### src/rtl/cnt16_pwm.sv
// cnt16_pwm: turns the upstream 4-bit free-running count into a registered
// PWM waveform. A new duty value is taken through a valid/ready handshake,
// held in a one-entry staging register, and only applied at a counter wrap
// (MAX->0) so the waveform never glitches mid-period. The block also emits a
// one-cycle wrap pulse and a running count of wraps.
module cnt16_pwm #(
   parameter int unsigned CNT_W = 4,
   parameter int unsigned PER_W = 8,
   parameter bit          POL   = 1'b1
) (
   input  logic             clk,
   input  logic             rst_n,
   input  logic [CNT_W-1:0] cnt,
   input  logic [CNT_W:0]   duty_in,
   input  logic             duty_valid,
   output logic             duty_ready,
   output logic             pwm_out,
   output logic             wrap_pulse,
   output logic [PER_W-1:0] period_cnt
);

   localparam logic [CNT_W-1:0] MAX = '1;

   logic [CNT_W-1:0] cntPrev_q;
   logic [CNT_W:0]   dutyAct_q,  dutyAct_d;
   logic             pendV_q,    pendV_d;
   logic [CNT_W:0]   pend_q,     pend_d;
   logic             pwm_q,      pwm_d;
   logic             wrapPulse_q;
   logic [PER_W-1:0] periodCnt_q, periodCnt_d;

   logic             wrapNow;
   logic             accept;
   logic [CNT_W:0]   dutyEff;

   // Wrap detection, handshake acceptance and the duty value that governs
   // this cycle; a staged duty is used on the wrap cycle itself so the new
   // period starts with the new duty from count 0.
   always_comb begin
      wrapNow = (cntPrev_q == MAX) && (cnt == '0);
      accept  = duty_valid && !pendV_q;
      dutyEff = (wrapNow && pendV_q) ? pend_q : dutyAct_q;
   end

   // Next-state for the staging register, active duty, PWM level and the
   // wrap counter. Acceptance only happens with the stage empty, so it can
   // never collide with a wrap that consumes a staged value.
   always_comb begin
      dutyAct_d   = dutyAct_q;
      pendV_d     = pendV_q;
      pend_d      = pend_q;
      periodCnt_d = periodCnt_q;
      pwm_d       = (({1'b0, cnt}) < dutyEff) ? POL : ~POL;
      if (wrapNow && pendV_q) begin
         dutyAct_d = pend_q;
         pendV_d   = 1'b0;
      end
      if (accept) begin
         pend_d  = duty_in;
         pendV_d = 1'b1;
      end
      if (wrapNow) begin
         periodCnt_d = periodCnt_q + PER_W'(1);
      end
   end

   // State registers; reset clears any staged duty and parks the output
   // at its inactive level.
   always_ff @(posedge clk or negedge rst_n) begin
      if (!rst_n) begin
         cntPrev_q   <= '0;
         dutyAct_q   <= '0;
         pendV_q     <= 1'b0;
         pend_q      <= '0;
         pwm_q       <= ~POL;
         wrapPulse_q <= 1'b0;
         periodCnt_q <= '0;
      end else begin
         cntPrev_q   <= cnt;
         dutyAct_q   <= dutyAct_d;
         pendV_q     <= pendV_d;
         pend_q      <= pend_d;
         pwm_q       <= pwm_d;
         wrapPulse_q <= wrapNow;
         periodCnt_q <= periodCnt_d;
      end
   end

   assign duty_ready = ~pendV_q;
   assign pwm_out    = pwm_q;
   assign wrap_pulse = wrapPulse_q;
   assign period_cnt = periodCnt_q;

endmodule

### config.mk
export PLATFORM = asap7
export DESIGN_NAME = cnt16_pwm
export DESIGN_NICKNAME = d
export VERILOG_FILES = /design/src/rtl/cnt16_pwm.sv
export SDC_FILE = /design/constraint.sdc
export NUM_CORES = 1
export LEC_CHECK = 0
export BUFFER_PORTS_ARGS = -buffer_cell BUFx2_ASAP7_75t_R
export CAP_MARGIN = 20
export CELL_PAD_IN_SITES_DETAIL_PLACEMENT = 2
export CELL_PAD_IN_SITES_GLOBAL_PLACEMENT = 2
export CORE_UTILIZATION = 40
export CORNER = BC
export DETAILED_ROUTE_END_ITERATION = 12
export PLACE_DENSITY_LB_ADDON = 0.1
export RECOVER_POWER = 50
export SETUP_SLACK_MARGIN = 2.0
export SLEW_MARGIN = 30
export SYNTH_ARGS = -nofsm -noshare
export SYNTH_HDL_FRONTEND = slang
export SYNTH_SLANG_ARGS = --single-unit
### constraint.sdc
# times in ps, capacitances in fF
create_clock -name clk -period 322 [get_ports clk]
set_clock_uncertainty 15 [all_clocks]
set_input_delay 16.1 -clock clk [delete_from_list [all_inputs] [get_ports clk]]
set_output_delay 16.1 -clock clk [all_outputs]
set_load 0.5 [all_outputs]
==> flow_summary.json <==
{
  "status": "finished clean",
  "area_growth_pct": 40.9,
  "drt-m2-wl_um": 156,
  "arrival_ps": 238,
  "clk_path_buf_depth": 2,
  "grt_pass1_wl_um": 694,
  "fp.coreArea_um2": 38.9,
  "grt_max_degree": 26,
  "leakage_nw": 11.0,
  "cap_violations": 0,
  "slew_headroom_pct": 75.5,
  "routedWlPerCell_um": 1.94,
  "drt.antenna.violating_nets": 0,
  "hold_buffers": 32,
  "cp_max_fo": 7,
  "clkSinkCount": 25,
  "yosys_warnings": 1,
  "die_w_um": 8.33,
  "routabilityCongestion": 0.498,
  "post-route-period-util_pct": 71.3,
  "fp.dieH_um": 8.33,
  "ys_seq_elements": 25,
  "timing.hold.ws_ps": 2.04,
  "grt_setup_unrepaired": "no",
  "vias_per_cell": 5.36,
  "finalSetupViolCount": 0,
  "insertion_delay_ps": 36,
  "power_mw": 0.204,
  "cellPowerDensity_mw_per_mm2": 9040,
  "ys.flop_type": "DFFASRHQNx1",
  "grt_use_total_pct": 8.44,
  "period_minus_slack_ps": 230,
  "dp_hpwl_um": 230,
  "utilization_pct": 58.0,
  "cts_root_buf": "BUFx2",
  "tightest_slew_ps": 78.4,
  "synthTopCellsByArea": "DFFASRHQNx1 (59%), INVx1 (5.5%), OA21x2 (4.5%)",
  "ys_async_sr_fraction_pct": 100,
  "wl_m3_um": 237,
  "rows": 23,
  "post-cts-setup-buffers": 0,
  "ios": 23,
  "dieArea_um2": 69.4,
  "synth_top_area_share_pct": 59.1,
  "max_freq_ghz": 4.35,
  "grt_pass1_vias": 1234,
  "wl_m4_um": 29,
  "cp-end-kind": "flip-flop",
  "yosysMostFrequentCell": "DFFASRHQNx1",
  "yosysSeqAreaShare_pct": 59.1,
  "vias": 1196,
  "synth_cells": 96,
  "dr.pass1.iters": 2,
  "cts_tree": "done",
  "tns_ps": 0,
  "cts_resized": 0,
  "cts_buffers": 3,
  "path_class": "reg2reg",
  "syn_area_um2": 16.0,
  "cp.required_ps": 330,
  "hold_path.class": "in2reg",
  "slew_violations": 0,
  "route.final.wire_length_um": 433,
  "yosysTopAreaCell": "DFFASRHQNx1",
  "finalNetCount": 190,
  "antenna_cells": 0,
  "drt_iter0_drc": 34,
  "htree_levels": 1,
  "clkSlewWorstSetupHoldPaths_ps": 31,
  "syn_avg_cell_area_um2": 0.167,
  "finalHoldViolCount": 0,
  "yosysUniqueCellTypes": 25,
  "start_kind": "flip-flop",
  "io_buffers": 22,
  "ys_top_cells_by_count": "DFFASRHQNx1 (25), INVx1 (20), NAND2x1 (7), OA21x2 (7), AND2x2 (5)",
  "vdd_drop_max_mv": 2.57,
  "overflow": 0,
  "initial_core_util_pct": 41.2,
  "drive_above_1_share_pct": 47.5,
  "post-route-drc-count": 0
}
-- critical path: stages (launching register included) --
cell and delay, ps:
DFFASRHQNx1 44, OR4x2 42, OR5x1 44, OR3x2 33
OR3x2 29, XNOR2x1 9
-- final cells by class --
class                           instances  area, µm²
Tap cell                               46       1.34
Clock buffer                            4      0.292
Timing Repair Buffer                   54       3.94
Multi-Input combinational cell         49       5.55
Tie cell                               25       1.09
Fill cell                             285       16.3
Inverter                               20      0.875
Sequential cell                        25       9.48
-- layer usage --
metal  part of all wire (%)  vias up  global-route usage (%)
M6                        0        0                       0
M3                       55       60                    19.0
M2                       36      675                    17.6
M5                      2.3        0                    1.97
M4                      6.7       18                    2.24
M1                        -      443                       -
M7                        0        -                       0
-- flip-flops by register name, summed over array words and instances (netlist names) --
signal,count
period_cnt,8
dutyAct_q,5
pend_q,5
cntPrev_q,4
pendV_q,1
pwm_out,1
wrap_pulse,1
-- final timing paths --
| check | startpoint | endpoint | slack [ps] | depth (start not counted) |
|---|---|---|---|---|
| max in group asynchronous | rst_n | cntPrev_q[1] | 266 | 4 |
| worst max-delay path | cntPrev_q[2] | period_cnt[7] | 92 | 5 |
| worst min-delay path | cnt[1] | cntPrev_q[1] | 2 | 4 |
| worst max register to register | cntPrev_q[2] | period_cnt[7] | 92 | 5 |
| min in group asynchronous | rst_n | cntPrev_q[2] | 7 | 4 |
| worst min register to register | dutyAct_q[4] | dutyAct_q[4] | 25 | 1 |
-- through the flow --
step | instances | area (µm²) | worst slack [ps]
floorplan | 120 | 17.1 | 108
global placement | 187 | 19.9 | 104
detailed placement | 187 | 19.9 | 102
CTS | 223 | 22.6 | 97.2
global route | 223 | 22.6 | 89.2
finish | 223 | 22.6 | 92.4
-- where the power goes --
group / leakage (nW) / internal (mW) / total (mW) / switching [mW]
Combinational: 7.93 / 0.0238 / 0.0442 / 0.0204
Sequential: 2.92 / 0.101 / 0.108 / 0.00693
Clock: 0.174 / 0.0167 / 0.0518 / 0.0350
Total: 11.0 / 0.142 / 0.204 / 0.0624
-- layout by cell type (no fill, tap or decap) --
cell,n
AND2x2,5
AND3x1,2
AO21x1,3
AO221x1,1
AO32x1,1
AOI211x1,1
AOI21x1,2
BUFx2,58
DFFASRHQNx1,25
INVx1,20
MAJx2,1
NAND2x1,7
NOR3x1,1
OA21x2,7
OA31x2,1
OAI21x1,2
OR2x4,1
OR3x1,1
OR3x2,2
OR3x4,1
OR4x2,4
OR5x1,1
TIEHIx1,25
XNOR2x1,1
XNOR2x2,4
-- logic make-up after synthesis --
group | count (synthesis) | synth area share, %
simple gates | 25 | 15.7
flops | 25 | 59.1
buf+inv | 21 | 5.91
compound gates | 18 | 13.1
xor+xnor | 5 | 5.10
fa+ha+maj | 1 | 0.819
other cells | 1 | 0.273
Power figures use the tool's default switching activity.
